**src/rtl/uart_fifo_core.sv**
```systemverilog
// uart_fifo_core: full-duplex UART with configurable frame format.
// TX takes a valid/ready byte; RX deframes into a show-ahead FIFO and reports
// framing errors, parity errors and overrun as single-cycle pulses.
module uart_fifo_core #(
  parameter int CLKS_PER_BIT = 234,
  parameter int DATA_BITS    = 8,
  parameter int PARITY       = 0,
  parameter int STOP_BITS    = 1,
  parameter int FIFO_DEPTH   = 16
) (
  input  logic                          clk,
  input  logic                          rst,
  input  logic                          uart_rx,
  output logic                          uart_tx,
  input  logic [DATA_BITS-1:0]          tx_data,
  input  logic                          tx_valid,
  output logic                          tx_ready,
  output logic [DATA_BITS-1:0]          rx_data,
  output logic                          rx_valid,
  input  logic                          rx_ready,
  output logic [$clog2(FIFO_DEPTH):0]   rx_count,
  output logic                          rx_frame_err,
  output logic                          rx_parity_err,
  output logic                          rx_overrun
);

  localparam int AW    = $clog2(FIFO_DEPTH);
  localparam int CNT_W = $clog2(STOP_BITS * CLKS_PER_BIT + 1);
  localparam int BIT_W = $clog2(DATA_BITS);

  // Counter terminal values: full bit, half bit (start-bit centre) and the
  // stop phase minus one cycle, so tx_ready is already up in the final stop
  // cycle and a back-to-back byte follows with no idle gap.
  localparam logic [CNT_W-1:0] CNT_BIT_END  = CNT_W'(CLKS_PER_BIT - 1);
  localparam logic [CNT_W-1:0] CNT_HALF_END = CNT_W'(CLKS_PER_BIT / 2 - 1);
  localparam logic [CNT_W-1:0] CNT_STOP_END = CNT_W'(STOP_BITS * CLKS_PER_BIT - 2);
  localparam logic [BIT_W-1:0] BIT_LAST     = BIT_W'(DATA_BITS - 1);
  localparam logic [AW:0]      FIFO_FULL    = (AW+1)'(FIFO_DEPTH);
  localparam logic             HAS_PARITY   = (PARITY != 0);

  typedef enum logic [2:0] {
    R_IDLE, R_START, R_DATA, R_PARITY, R_STOP, R_WAIT_HIGH
  } rx_state_t;

  typedef enum logic [2:0] {
    T_IDLE, T_START, T_DATA, T_PARITY, T_STOP
  } tx_state_t;

  // Parity bit for a data word: even = XOR of the bits, odd = its inverse.
  function automatic logic parity_of(input logic [DATA_BITS-1:0] d);
    parity_of = (^d) ^ (PARITY == 1);
  endfunction

  logic                 rx_meta, rx_sync;
  rx_state_t            rx_state;
  logic [CNT_W-1:0]     rx_cnt;
  logic [BIT_W-1:0]     rx_bit;
  logic [DATA_BITS-1:0] rx_shift;
  logic                 rx_par_bad;
  logic                 push_vld_p1;

  tx_state_t            tx_state;
  logic [CNT_W-1:0]     tx_cnt;
  logic [BIT_W-1:0]     tx_bit;
  logic [DATA_BITS-1:0] tx_shift;
  logic                 tx_par;
  logic                 tx_accept;

  logic [DATA_BITS-1:0] fifo_mem [FIFO_DEPTH];
  logic [AW-1:0]        wr_ptr, rd_ptr;
  logic                 fifo_full, do_pop, do_push;

  // Two-flop synchroniser for the asynchronous serial input; idles high.
  always_ff @(posedge clk or posedge rst) begin
    if (rst) begin
      rx_meta <= 1'b1;
      rx_sync <= 1'b1;
    end else begin
      rx_meta <= uart_rx;
      rx_sync <= rx_meta;
    end
  end

  // RX deframer: start-bit centre check, then one sample per bit period.
  always_ff @(posedge clk or posedge rst) begin
    if (rst) begin
      rx_state      <= R_IDLE;
      rx_cnt        <= '0;
      rx_bit        <= '0;
      rx_par_bad    <= 1'b0;
      push_vld_p1   <= 1'b0;
      rx_frame_err  <= 1'b0;
      rx_parity_err <= 1'b0;
    end else begin
      push_vld_p1   <= 1'b0;
      rx_frame_err  <= 1'b0;
      rx_parity_err <= 1'b0;
      case (rx_state)
        R_IDLE: begin
          rx_cnt     <= '0;
          rx_bit     <= '0;
          rx_par_bad <= 1'b0;
          if (!rx_sync) rx_state <= R_START;
        end
        R_START: begin
          if (rx_cnt == CNT_HALF_END) begin
            rx_cnt   <= '0;
            // A line back high at the start-bit centre was only a glitch.
            rx_state <= rx_sync ? R_IDLE : R_DATA;
          end else begin
            rx_cnt <= rx_cnt + 1'b1;
          end
        end
        R_DATA: begin
          if (rx_cnt == CNT_BIT_END) begin
            rx_cnt <= '0;
            if (rx_bit == BIT_LAST) rx_state <= HAS_PARITY ? R_PARITY : R_STOP;
            else                    rx_bit   <= rx_bit + 1'b1;
          end else begin
            rx_cnt <= rx_cnt + 1'b1;
          end
        end
        R_PARITY: begin
          if (rx_cnt == CNT_BIT_END) begin
            rx_cnt     <= '0;
            rx_par_bad <= (rx_sync != parity_of(rx_shift));
            rx_state   <= R_STOP;
          end else begin
            rx_cnt <= rx_cnt + 1'b1;
          end
        end
        R_STOP: begin
          // Only the first stop bit is checked; a second one just reads as idle.
          if (rx_cnt == CNT_BIT_END) begin
            rx_cnt <= '0;
            if (!rx_sync) begin
              rx_frame_err <= 1'b1;
              rx_state     <= R_WAIT_HIGH;
            end else begin
              push_vld_p1   <= 1'b1;
              rx_parity_err <= rx_par_bad;
              rx_state      <= R_IDLE;
            end
          end else begin
            rx_cnt <= rx_cnt + 1'b1;
          end
        end
        R_WAIT_HIGH: begin
          if (rx_sync) rx_state <= R_IDLE;
        end
        default: rx_state <= R_IDLE;
      endcase
    end
  end

  // RX data shift register, LSB first; holds the byte until the next frame.
  always_ff @(posedge clk) begin
    if (rx_state == R_DATA && rx_cnt == CNT_BIT_END)
      rx_shift <= {rx_sync, rx_shift[DATA_BITS-1:1]};
  end

  // ---- stage p1: completed byte (push_vld_p1, rx_shift) enters the FIFO ----
  assign fifo_full = (rx_count == FIFO_FULL);
  assign rx_valid  = (rx_count != '0);
  assign do_pop    = rx_valid && rx_ready;
  assign do_push   = push_vld_p1 && (!fifo_full || do_pop);
  assign rx_data   = fifo_mem[rd_ptr];

  // FIFO pointers and occupancy; a push into a full FIFO is dropped unless a
  // pop frees the slot in the same cycle.
  always_ff @(posedge clk or posedge rst) begin
    if (rst) begin
      wr_ptr     <= '0;
      rd_ptr     <= '0;
      rx_count   <= '0;
      rx_overrun <= 1'b0;
    end else begin
      rx_overrun <= push_vld_p1 && fifo_full && !do_pop;
      if (do_push) wr_ptr <= wr_ptr + 1'b1;
      if (do_pop)  rd_ptr <= rd_ptr + 1'b1;
      case ({do_push, do_pop})
        2'b10:   rx_count <= rx_count + 1'b1;
        2'b01:   rx_count <= rx_count - 1'b1;
        default: rx_count <= rx_count;
      endcase
    end
  end

  // FIFO storage.
  always_ff @(posedge clk) begin
    if (do_push) fifo_mem[wr_ptr] <= rx_shift;
  end

  assign tx_accept = tx_valid && tx_ready;

  // TX data path: latch byte and its parity on accept, shift out LSB first.
  always_ff @(posedge clk) begin
    if (tx_accept) begin
      tx_shift <= tx_data;
      tx_par   <= parity_of(tx_data);
    end else if (tx_state == T_DATA && tx_cnt == CNT_BIT_END) begin
      tx_shift <= tx_shift >> 1;
    end
  end

  // TX framer: each bit held CLKS_PER_BIT cycles, registered line output.
  always_ff @(posedge clk or posedge rst) begin
    if (rst) begin
      tx_state <= T_IDLE;
      tx_cnt   <= '0;
      tx_bit   <= '0;
      uart_tx  <= 1'b1;
      tx_ready <= 1'b1;
    end else begin
      case (tx_state)
        T_IDLE: begin
          tx_cnt <= '0;
          tx_bit <= '0;
          if (tx_accept) begin
            uart_tx  <= 1'b0;
            tx_ready <= 1'b0;
            tx_state <= T_START;
          end
        end
        T_START: begin
          if (tx_cnt == CNT_BIT_END) begin
            tx_cnt   <= '0;
            uart_tx  <= tx_shift[0];
            tx_state <= T_DATA;
          end else begin
            tx_cnt <= tx_cnt + 1'b1;
          end
        end
        T_DATA: begin
          if (tx_cnt == CNT_BIT_END) begin
            tx_cnt <= '0;
            if (tx_bit == BIT_LAST) begin
              uart_tx  <= HAS_PARITY ? tx_par : 1'b1;
              tx_state <= HAS_PARITY ? T_PARITY : T_STOP;
            end else begin
              tx_bit  <= tx_bit + 1'b1;
              uart_tx <= tx_shift[1];
            end
          end else begin
            tx_cnt <= tx_cnt + 1'b1;
          end
        end
        T_PARITY: begin
          if (tx_cnt == CNT_BIT_END) begin
            tx_cnt   <= '0;
            uart_tx  <= 1'b1;
            tx_state <= T_STOP;
          end else begin
            tx_cnt <= tx_cnt + 1'b1;
          end
        end
        T_STOP: begin
          // The last stop cycle is spent in IDLE with tx_ready already high.
          if (tx_cnt == CNT_STOP_END) begin
            tx_cnt   <= '0;
            tx_ready <= 1'b1;
            tx_state <= T_IDLE;
          end else begin
            tx_cnt <= tx_cnt + 1'b1;
          end
        end
        default: tx_state <= T_IDLE;
      endcase
    end
  end

endmodule
```
**config.mk**
```make
export PLATFORM = asap7
export DESIGN_NAME = uart_fifo_core
export DESIGN_NICKNAME = d
export VERILOG_FILES = /design/src/rtl/uart_fifo_core.sv
export SDC_FILE = /design/constraint.sdc
export NUM_CORES = 1
export LEC_CHECK = 0
export BUFFER_PORTS_ARGS = -buffer_cell BUFx2_ASAP7_75t_R
export CAP_MARGIN = 20
export CELL_PAD_IN_SITES_DETAIL_PLACEMENT = 0
export CELL_PAD_IN_SITES_GLOBAL_PLACEMENT = 1
export CORE_MARGIN = 1.2
export CORE_UTILIZATION = 54
export CORNER = TC
export CTS_CLUSTER_SIZE = 8
export DETAILED_ROUTE_END_ITERATION = 12
export PLACE_DENSITY_LB_ADDON = 0.1
export RECOVER_POWER = 25
export SLEW_MARGIN = 20
export SYNTH_ARGS = -nofsm -noshare
export SYNTH_HDL_FRONTEND = slang
export SYNTH_SLANG_ARGS = --single-unit
```
**constraint.sdc**
```tcl
# times in ps, capacitances in fF
create_clock -name clk -period 709 [get_ports clk]
set_input_delay 35.45 -clock clk [delete_from_list [all_inputs] [get_ports clk]]
set_output_delay 35.45 -clock clk [all_outputs]
set_load 10 [all_outputs]
```
==> metrics.txt, run 1 <==
status=finished with violations; failing checks=max-capacitance violations, max-slew violations; critical path's top delay family=buffers and inverters; Layout Nets=1154; WP buf/inv=3; crit path to=rx_data[7]; Async S/R FF share, synth=25.8%; synth unique cells=43; DRT iter0 DRCs=238; VDD IR max=5040 uV; CP max stage delay=86 ps; TNS Setup=0 ps; DIE WIDTH=18.7 um; multi-input combinational cell area=73.0 um^2; total CTS buffers=17; vias per inst=7.39; CP Capture Type=output pin; Ports=32; Post-DRT Antenna Nets=0; vias=9390; global route overflow=0; fraction of layout cells with a size suffix above 1=32.5%; P per Cell Area=6480 nW/um^2; post-synthesis xor/xnor area fraction=2.57%; CP startpoint kind=register; vias in the first global route=8304; wire per inst=2.20 um; Area Overhead vs Synth=6.74%; combinational family with the most area after synthesis=simple AND/OR/NAND/NOR gates; Mapped Cells=1083; Main synth FF type=DFFHQNx1; min-delay worst type=primary input to register; DRT M2 WL=1.19 mm; critical path class=register to output pin; register-to-register setup slack=341 ps; Crit path arrival time=470 ps; slowest stage cell, crit path=BUFx2; M3 Routed Length=1.39 mm; setup slack after layout=203 ps; Storage cell area=60.9 um^2; post-synthesis adder-cell area fraction=0.283%; share of power burned in combinational logic=39.1%; All-Layer GR Usage=9.72%; Compound-Gate Fraction of Synth Area=23.3%; largest net degree at the start of global routing=67; Seq/Total Area, Yosys=42.2%; part of the cycle the worst path needs=71.3%; switching share of power=37.2%; net switching power=0.371 mW; Levels on crit path=7; diode count=0; CTS tree=built; Die ar.=351 um^2; share of the synthesized area in the top cell type=29.1%; Int Pwr=0.626 mW; pre-CTS WS=332 ps; initial core utilization=55.7%; Syn Std Cell Area=144 um^2; worst-margin pin slew=448 ps; WL final=2.79 mm; Top Metal Used=M5; Worst R2R End=rx_count[3]; synth top area cells=DFFHQNx1 (29%), DFFASRHQNx1 (13%), NAND2x1 (7.9%); maxcap violations=1; most used cell, CP=AO21x1; row count=59; DR pass1 iterations=3; Final Hold Vio Count=0; Routed M4 length=177 um; detailed placement HPWL=1.93 mm; global-route wire length before repair=4.35 mm; Port Buf Inserts=31; Worst Setup SP=rd_ptr[0]; fill cell count=1396; root buffer cell=BUFx4; Synth Register Bits=194; setup violators final=0; area leader, netlist=DFFHQNx1; core box area=259 um^2; post-synthesis simple-gate area fraction=24.5%; critical register-to-register path startpoint=rx_count[3]; worst-path maximum fanout=41; Register-to-Register Path Depth=8; leak pwr=139 nW; Sink Count=194; Clock Path Buffers=2; Slew Limit Headroom=-40.1%; Critical Path RT=674 ps; H-tree levels=4; Residual DRC=0; Synth Area per Inst=0.133 um^2; Yosys warnings=1; RD Place Congestion=0.573; CP cell instances=BUFx2 -> INVx1 -> OA211x2 -> AO21x1 -> AO21x1 -> AO21x1 -> BUFx2; Clock power frac=26.1%; setup repair bufs after CTS=0; Sequential Power Share=34.9%; clk_skew=6.42 ps; Worst-Skew Late Latency=87 ps; f_max=1.98 GHz; die height=18.7 um; Period minus WS final=506 ps; RSZ-0062 raised after global routing=no; Slew Viols, Final=51; clock-pin transition on the worst setup and hold timing paths=20 ps
layer usage:
layer | up-vias | GRT usage, %
M4 | 39 | 2.08
M1 | 3691 | -
M2 | 5282 | 24.0
M7 | - | 0
M6 | 0 | 0
M5 | 0 | 1.61
M3 | 378 | 19.7
flip-flops by register name, summed over array words and instances (netlist names):
name           cells
fifo_mem         128
push_vld_p1        1
rd_ptr             4
rx_bit             3
rx_cnt             8
rx_count           5
rx_frame_err       1
rx_meta            1
rx_overrun         1
rx_par_bad         1
rx_parity_err      1
rx_shift           8
rx_state           3
rx_sync            1
tx_bit             3
tx_cnt             8
tx_ready           1
tx_shift           8
tx_state           3
uart_tx            1
wr_ptr             4
power groups by stage:
stage | registers, mW | clock network, mW | logic (mW)
6_report | 0.348 | 0.260 | 0.390
4_1_cts | 0.348 | 0.263 | 0.390
3_5_place_dp | 0.358 | 0 | 0.387
5_1_grt | 0.349 | 0.271 | 0.404
3_3_place_gp | 0.358 | 0 | 0.387
2_1_floorplan | 0.349 | 0 | 0.352
kinds of logic (layout without fill, tap and decap cells):
group | after synthesis | after routing
buf+inv | 173 | 193
simple gates | 386 | 386
compound gates | 304 | 304
other cells | 1 | 50
flops | 194 | 194
fa+ha+maj | 2 | 2
xor+xnor | 23 | 23
area by class of cell:
type / instances / share of cell area [%]
sequential: 194 / 39.6
multi-input combinational: 715 / 47.4
clock buffer: 24 / 2.94
inverter: 100 / 2.85
tie: 50 / 1.42
tap: 118 / 2.23
timing repair buffer: 61 / 2.91
clock inverter: 8 / 0.644
synth_stat cells (2+ instances only):
master,instances
AND2x2,97
OR4x1,11
AND2x4,2
AO32x1,3
OAI21x1,17
XOR2x2,4
AND3x1,43
NAND2x1,131
OR3x1,33
OR5x1,7
AOI211x1,3
DFFHQNx1,144
XNOR2x2,18
INVx2,2
OR2x2,12
NOR3x1,4
NAND2x2,4
AND4x1,14
FAx1,2
NAND3x1,2
AOI21x1,97
AND5x1,2
OA21x2,72
AO21x1,44
BUFx6f,3
OA211x2,62
AND3x2,4
NOR2x1,18
BUFx2,52
INVx1,98
DFFASRHQNx1,50
BUFx3,17
worst register-to-register path, stage delays in order, from the launching register on:
cell	delay, ps
DFFASRHQNx1	80
AND5x1	56
NOR3x1	45
FAx1	53
INVx1	23
FAx1	30
AND2x2	27
AO21x1	17
XNOR2x2	23
metrics by stage:
stage	total power, mW	util, %	hold slack [ps]	cell area [um^2]	cells
2_1_floorplan	0.701	-	25.1	146	1132
5_1_grt	1.02	59.5	8.63	154	1270
3_5_place_dp	0.746	56.6	40.9	147	1211
4_1_cts	1.00	59.4	1.17	154	1268
3_3_place_gp	0.746	56.6	40.9	147	1211
6_report	0.997	59.5	12.6	154	1270
worst min path at each step:
stage,startpoint,to,slack [ps],cells after the start
after floorplan,uart_rx,rx_meta,25,0
after detailed placement,uart_rx,rx_meta,41,1
after global routing,tx_data[7],tx_shift[7],9,6
after global placement,uart_rx,rx_meta,41,1
after CTS,tx_valid,tx_state[0],1,4
final,tx_data[7],tx_shift[7],13,6
cell usage in the layout (no fill, tap or decap), types with 12 or more instances in the layout:
cell type,n
NOR2x1,18
XNOR2x2,18
OA211x2,62
OR3x1,33
NAND2x1,131
DFFHQNx1,144
AND3x1,43
INVx1,99
OAI21x1,17
BUFx10,17
OA21x2,72
AO21x1,44
AND2x2,97
AOI21x1,97
DFFASRHQNx1,50
AND4x1,14
BUFx2,62
TIEHIx1,50
OR2x2,12
what timing repair did:
action	4_1_cts	5_1_grt
endpoints found under the hold margin	12	4
resized for setup	0	0
hold buffers	25	2
No activity file was read; power rests on OpenSTA's default activity.
==> inputs of run 2 (changes only) <==
CORE_UTILIZATION = 46   (was 54)
clock period = 460 ps   (was 709 ps; I/O delays follow)
==> metrics.txt, run 2 (synthesis results as in run 1) <==
root buffer cell=BUFx4 (unchanged); status=finished with violations (unchanged); setup repair bufs after CTS=0 (unchanged); Slew Limit Headroom=-41.8% (was -40.1%); register name with the most flops=fifo_mem (unchanged); critical path's top delay family=compound AO/OA/AOI/OAI gates (was buffers and inverters); TNS Setup=0 ps (unchanged); Clock Path Buffers=2 (unchanged); DR pass1 iterations=3 (unchanged); leak pwr=141 nW (was 139 nW); Layout Nets=1168 (was 1154); placed instance area=148 um^2 (was 147 um^2); Residual DRC=0 (unchanged); wire per inst=2.14 um (was 2.20 um); P per Cell Area=10100 nW/um^2 (was 6480 nW/um^2); Crit path arrival time=434 ps (was 470 ps); CTS resizes=0 (unchanged); most common cell after layout, fill and taps aside=DFFHQNx1 (unchanged); All-Layer GR Usage=8.40% (was 9.72%); f_max=2.19 GHz; Period minus WS final=457 ps; vias=9256 (was 9390); Post-DRT Antenna Nets=0 (unchanged); M4 Use GR=1.58% (was 2.08%); min-delay worst type=primary input to register (unchanged); detailed placement HPWL=1.85 mm (was 1.93 mm); VDD IR max=3650 uV (was 5040 uV); WL final=2.78 mm (was 2.79 mm); CP startpoint kind=register (unchanged); WP buf/inv=2 (was 3); fill cell count=1616 (was 1396); clk_skew=6.44 ps (was 6.42 ps); hold buffers post-CTS=29 (was 25); maxcap violations=1 (unchanged); global-route wire length before repair=4.36 mm (was 4.35 mm); worst-path maximum fanout=106 (was 41); GR M3 Demand/Resource=17.0% (was 19.7%); worst-margin pin slew=454 ps (was 448 ps); clock-pin transition on the worst setup and hold timing paths=19 ps (was 20 ps); GRT Max-Usage Layer=M2 (unchanged); fraction of layout cells with a size suffix above 1=33.2% (was 32.5%); CTS tree=built (unchanged); total CTS buffers=17 (unchanged); final instance area=156 um^2 (was 154 um^2); DRT iter0 DRCs=242 (was 238); die height=20.1 um (was 18.7 um); RD Place Congestion=0.538 (was 0.573); core box area=310 um^2 (was 259 um^2); Sink Count=194 (unchanged); row count=65 (was 59); failing checks=max-capacitance violations, max-slew violations (unchanged); M2 Usage GRT=20.4% (was 24.0%); Critical Path RT=437 ps (was 674 ps); RSZ-0062 raised after global routing=no (unchanged); total power=1.57 mW (was 0.997 mW); Final Hold Vio Count=0 (unchanged); CP max stage delay=71 ps (was 86 ps); setup violators final=0 (unchanged); CP Capture Type=output pin (unchanged); Die ar.=404 um^2 (was 351 um^2); Ports=32 (unchanged); Area Overhead vs Synth=7.87% (was 6.74%); vias in the first global route=8269 (was 8304); H-tree levels=4 (unchanged); Worst-Skew Late Latency=86 ps (was 87 ps); DIE WIDTH=20.1 um (was 18.7 um); diode count=0 (unchanged); vias per inst=7.14 (was 7.39); Slew Viols, Final=51 (unchanged); global route overflow=0 (unchanged); max reg flops=128 (unchanged); largest net degree at the start of global routing=107 (was 67); most frequent cells in the layout=DFFHQNx1 (144), NAND2x1 (131), INVx1 (99) (unchanged); critical path class=register to output pin (unchanged); Port Buf Inserts=31 (unchanged); initial core utilization=46.6% (was 55.7%); slowest stage cell, crit path=OA211x2 (was BUFx2); part of the cycle the worst path needs=99.5%; CP cell instances=BUFx10 -> OA211x2 -> OR3x1 -> AND3x1 -> AO21x1 -> BUFx2 (was BUFx2 -> INVx1 -> OA211x2 -> AO21x1 -> AO21x1 -> AO21x1 -> BUFx2)
## run 2: changes by cell type in the layout (fill, tap and decap cells not counted), sizes merged
cell,change
BUF,+17
INV,-2
CKINVDC,-1
## run 2: path summary, 6_finish.rpt
| kind | start | end | slack [ps] | cells after the start |
|---|---|---|---|---|
| max reg2reg | rx_count[3] | rx_count[3] | 93 | 8 |
| max in group asynchronous | rst | uart_tx | 222 | 3 |
| min reg2reg | rx_meta | rx_sync | 47 | 1 |
| min | tx_data[6] | tx_shift[6] | 6 | 6 |
| max | rd_ptr[0] | rx_data[2] | 3 | 6 |
| min in group asynchronous | rst | tx_bit[0] | 71 | 3 |
## run 2: cell type report
| cell class | count | area, um^2 | share of cell area (%) |
|---|---|---|---|
| multi-input cells | 715 | 73.0 | 46.9 |
| flip-flops and latches | 194 | 60.9 | 39.2 |
| clock buffers | 27 | 5.06 | 3.25 |
| well taps | 130 | 3.79 | 2.44 |
| tie cells | 50 | 2.19 | 1.41 |
| clock inverters | 5 | 0.452 | 0.290 |
| inverters | 100 | 4.39 | 2.82 |
| repair buffers | 75 | 5.77 | 3.71 |
## run 2: stage by stage
step           hold slack (ps)  utilization [%]  setup WS [ps]  cells
2_1_floorplan             12.6                -            114   1132
3_3_place_gp              28.5             47.7            100   1233
3_5_place_dp              28.5             47.7           96.8   1233
4_1_cts                  0.553             50.2           33.9   1294
5_1_grt                  0.918             50.2         0.0171   1296
6_report                  5.58             50.2           2.53   1296
## run 2: worst reg2reg max path: stages, from the launching register on
cell and delay (ps):
DFFASRHQNx1 79, AND5x1 55, NOR3x1 43, FAx1 54, INVx1 24, FAx1 30
AND2x2 27, AO21x1 17, XNOR2x2 23
## run 2: power by group
group          leakage, nW  internal, mW  total, mW  switching, mW
logic                 94.4         0.259      0.625          0.366
registers             39.0         0.501      0.530         0.0292
clock network         7.96         0.230      0.413          0.183
total                  141         0.989       1.57          0.578
## run 2: layer usage
layer  vias up  wire (um)
M1        3720          -
M6           0          0
M7           -          0
M4          30        124
M2        5266       1220
M3         240       1390
M5           0         41
==> inputs of run 3 (changes only) <==
MAX_ROUTING_LAYER = M5   (was unset)
REMOVE_ABC_BUFFERS = 1   (was unset)
==> metrics.txt, run 3 (synthesis results as in run 1) <==
status=finished with violations (unchanged); failing checks=max-slew violations (was max-capacitance violations, max-slew violations); Residual DRC=0 (unchanged); Levels on crit path=7 (was 6); total CTS buffers=17 (unchanged); GRT Max-Usage Layer=M2 (unchanged); Critical Path RT=437 ps (about the same); wire per inst=2.08 um (was 2.14 um); M2 Usage GRT=19.7% (was 20.4%); pre-CTS WS=98.7 ps (was 96.8 ps); Slew Limit Headroom=-10.8% (was -41.8%); fill cell count=1644 (was 1616); maxcap violations=0 (was 1); H-tree levels=4 (unchanged); clk_skew=5.79 ps (was 6.44 ps); Layout Nets=1170 (was 1168); Final Non-Filler Cells=1298 (was 1296); worst-margin pin slew=355 ps (was 454 ps); Period minus WS final=437 ps (was 457 ps); CP Capture Type=output pin (unchanged); critical path's top delay family=buffers and inverters (was compound AO/OA/AOI/OAI gates); M4 Use GR=1.87% (was 1.58%); GR M3 Demand/Resource=16.9% (was 17.0%); Inst Count DP=1234 (was 1233); All-Layer GR Usage=10.7% (was 8.40%); DRT iter0 DRCs=228 (was 242); most used cell, CP=AO21x1; f_max=2.29 GHz (was 2.19 GHz); WL final=2.70 mm (was 2.78 mm); Final Hold Vio Count=0 (unchanged); max reg flops=128 (unchanged); vias=9201 (was 9256); core box area=310 um^2 (unchanged); slowest stage cell, crit path=DFFASRHQNx1 (was OA211x2); Register-to-Register Path Depth=8 (unchanged); largest net degree at the start of global routing=107 (unchanged); Port Buf Inserts=31 (unchanged); critical register-to-register path startpoint=rx_count[3] (unchanged); Clock Path Buffers=2 (unchanged); setup slack after layout=22.9 ps (was 2.53 ps); Ports=32 (unchanged); part of the cycle the worst path needs=95.0% (was 99.5%); worst-path maximum fanout=17 (was 106); setup violators final=0 (unchanged); row count=65 (unchanged); most frequent cells in the layout=DFFHQNx1 (144), NAND2x1 (131), INVx1 (99) (unchanged); clock-pin transition on the worst setup and hold timing paths=18 ps (was 19 ps); VDD IR max=4070 uV (was 3650 uV); vias per inst=7.09 (was 7.14); DR pass1 iterations=4 (was 3); Slew Viols, Final=41 (was 51); DIE WIDTH=20.1 um (unchanged); Worst R2R End=rx_count[3] (unchanged); initial core utilization=46.6% (unchanged); hold path depth=5 (was 6); CP cell instances=INVx1 -> BUFx3 -> OA211x2 -> OA21x2 -> AO21x1 -> AO21x1 -> BUFx2 (was BUFx10 -> OA211x2 -> OR3x1 -> AND3x1 -> AO21x1 -> BUFx2); register-to-register setup slack=97 ps (was 93 ps); Crit path arrival time=414 ps (was 434 ps); root buffer cell=BUFx4 (unchanged); vias in the first global route=8436 (was 8269); global-route wire length before repair=4.31 mm (was 4.36 mm); leak pwr=144 nW (was 141 nW); Post-DRT Antenna Nets=0 (unchanged); RD Place Congestion=0.594 (was 0.538); Die ar.=404 um^2 (unchanged); WP buf/inv=3 (was 2); diode count=0 (unchanged); detailed placement HPWL=1.84 mm (was 1.85 mm); global route overflow=0 (unchanged); fraction of layout cells with a size suffix above 1=33.3% (was 33.2%); Sink Count=194 (unchanged); Min-Delay Endpoint=rx_overrun (was tx_shift[6]); Worst-Skew Late Latency=88 ps (was 86 ps); CP startpoint kind=register (unchanged); CTS tree=built (unchanged); P per Cell Area=10400 nW/um^2 (was 10100 nW/um^2); min-delay worst type=primary input to register (unchanged); register name with the most flops=fifo_mem (unchanged); Area Overhead vs Synth=8.83% (was 7.87%); die height=20.1 um (unchanged); Hold Crit Start=rx_ready (was tx_data[6]); critical path class=register to output pin (unchanged); CP max stage delay=60 ps (was 71 ps); RSZ-0062 raised after global routing=no (unchanged); Worst Setup SP=rd_ptr[1] (was rd_ptr[0]); TNS Setup=0 ps (unchanged); most common cell after layout, fill and taps aside=DFFHQNx1 (unchanged); Min Hold Slack=3.60 ps (was 5.58 ps)
-- run 3: changes by cell type in the layout (fill, tap and decap cells not counted), sizes merged --
cell and delta:
INV +1, BUF +1
-- run 3: worst register-to-register path, stage by stage, from the launching register on --
cell and delay [ps]:
DFFASRHQNx1 79, AND5x1 55, NOR3x1 44, FAx1 52
INVx1 23, FAx1 29, AND2x2 26, AO21x1 17
XNOR2x2 23
-- run 3: per-layer routing --
layer | share of wire [%] | routed length, um | up-vias
M2 | 44 | 1180 | 5164
M5 | 1.2 | 32 | 0
M3 | 50 | 1360 | 281
M6 | 0 | 0 | 0
M4 | 4.9 | 133 | 32
M1 | - | - | 3724
M7 | 0 | 0 | -
-- run 3: timing repair --
action,CTS,global route
hold buffers,32,0
endpoints found under the setup margin,0,1
endpoints found under the hold margin,47,0
gates resized for setup,0,1
setup buffers,0,0
-- run 3: final cells by class --
type | instances | area, um^2 | area share (%)
Sequential cell | 194 | 60.9 | 38.8
Clock buffer | 26 | 6.25 | 3.98
Clock inverter | 6 | 0.525 | 0.334
Multi-Input combinational cell | 715 | 73.0 | 46.5
Tap cell | 130 | 3.79 | 2.41
Timing Repair Buffer | 77 | 5.89 | 3.75
Inverter | 100 | 4.39 | 2.80
Tie cell | 50 | 2.19 | 1.39
-- run 3: worst max path at each step --
| stage | to | slack (ps) |
|---|---|---|
| final | rx_data[6] | 23 |
| after global routing | rx_data[0] | 6 |
| after CTS | rx_data[0] | 21 |
| after global placement | rx_count[3] | 101 |
| after detailed placement | rx_count[3] | 99 |
| after floorplan | rx_data[0] | -222 |
-- run 3: metrics by stage --
stage                     util, %  power, mW  area [um^2]
after detailed placement     47.7       1.16          148
after global routing         50.7       1.68          157
after floorplan                 -       1.06          141
after CTS                    50.7       1.65          157
after global placement       47.7       1.16          148
final                        50.7       1.64          157
-- run 3: report_power, final --
| part | internal, mW | switching [mW] |
|---|---|---|
| clock network | 0.296 | 0.192 |
| logic | 0.256 | 0.363 |
| registers | 0.500 | 0.0288 |
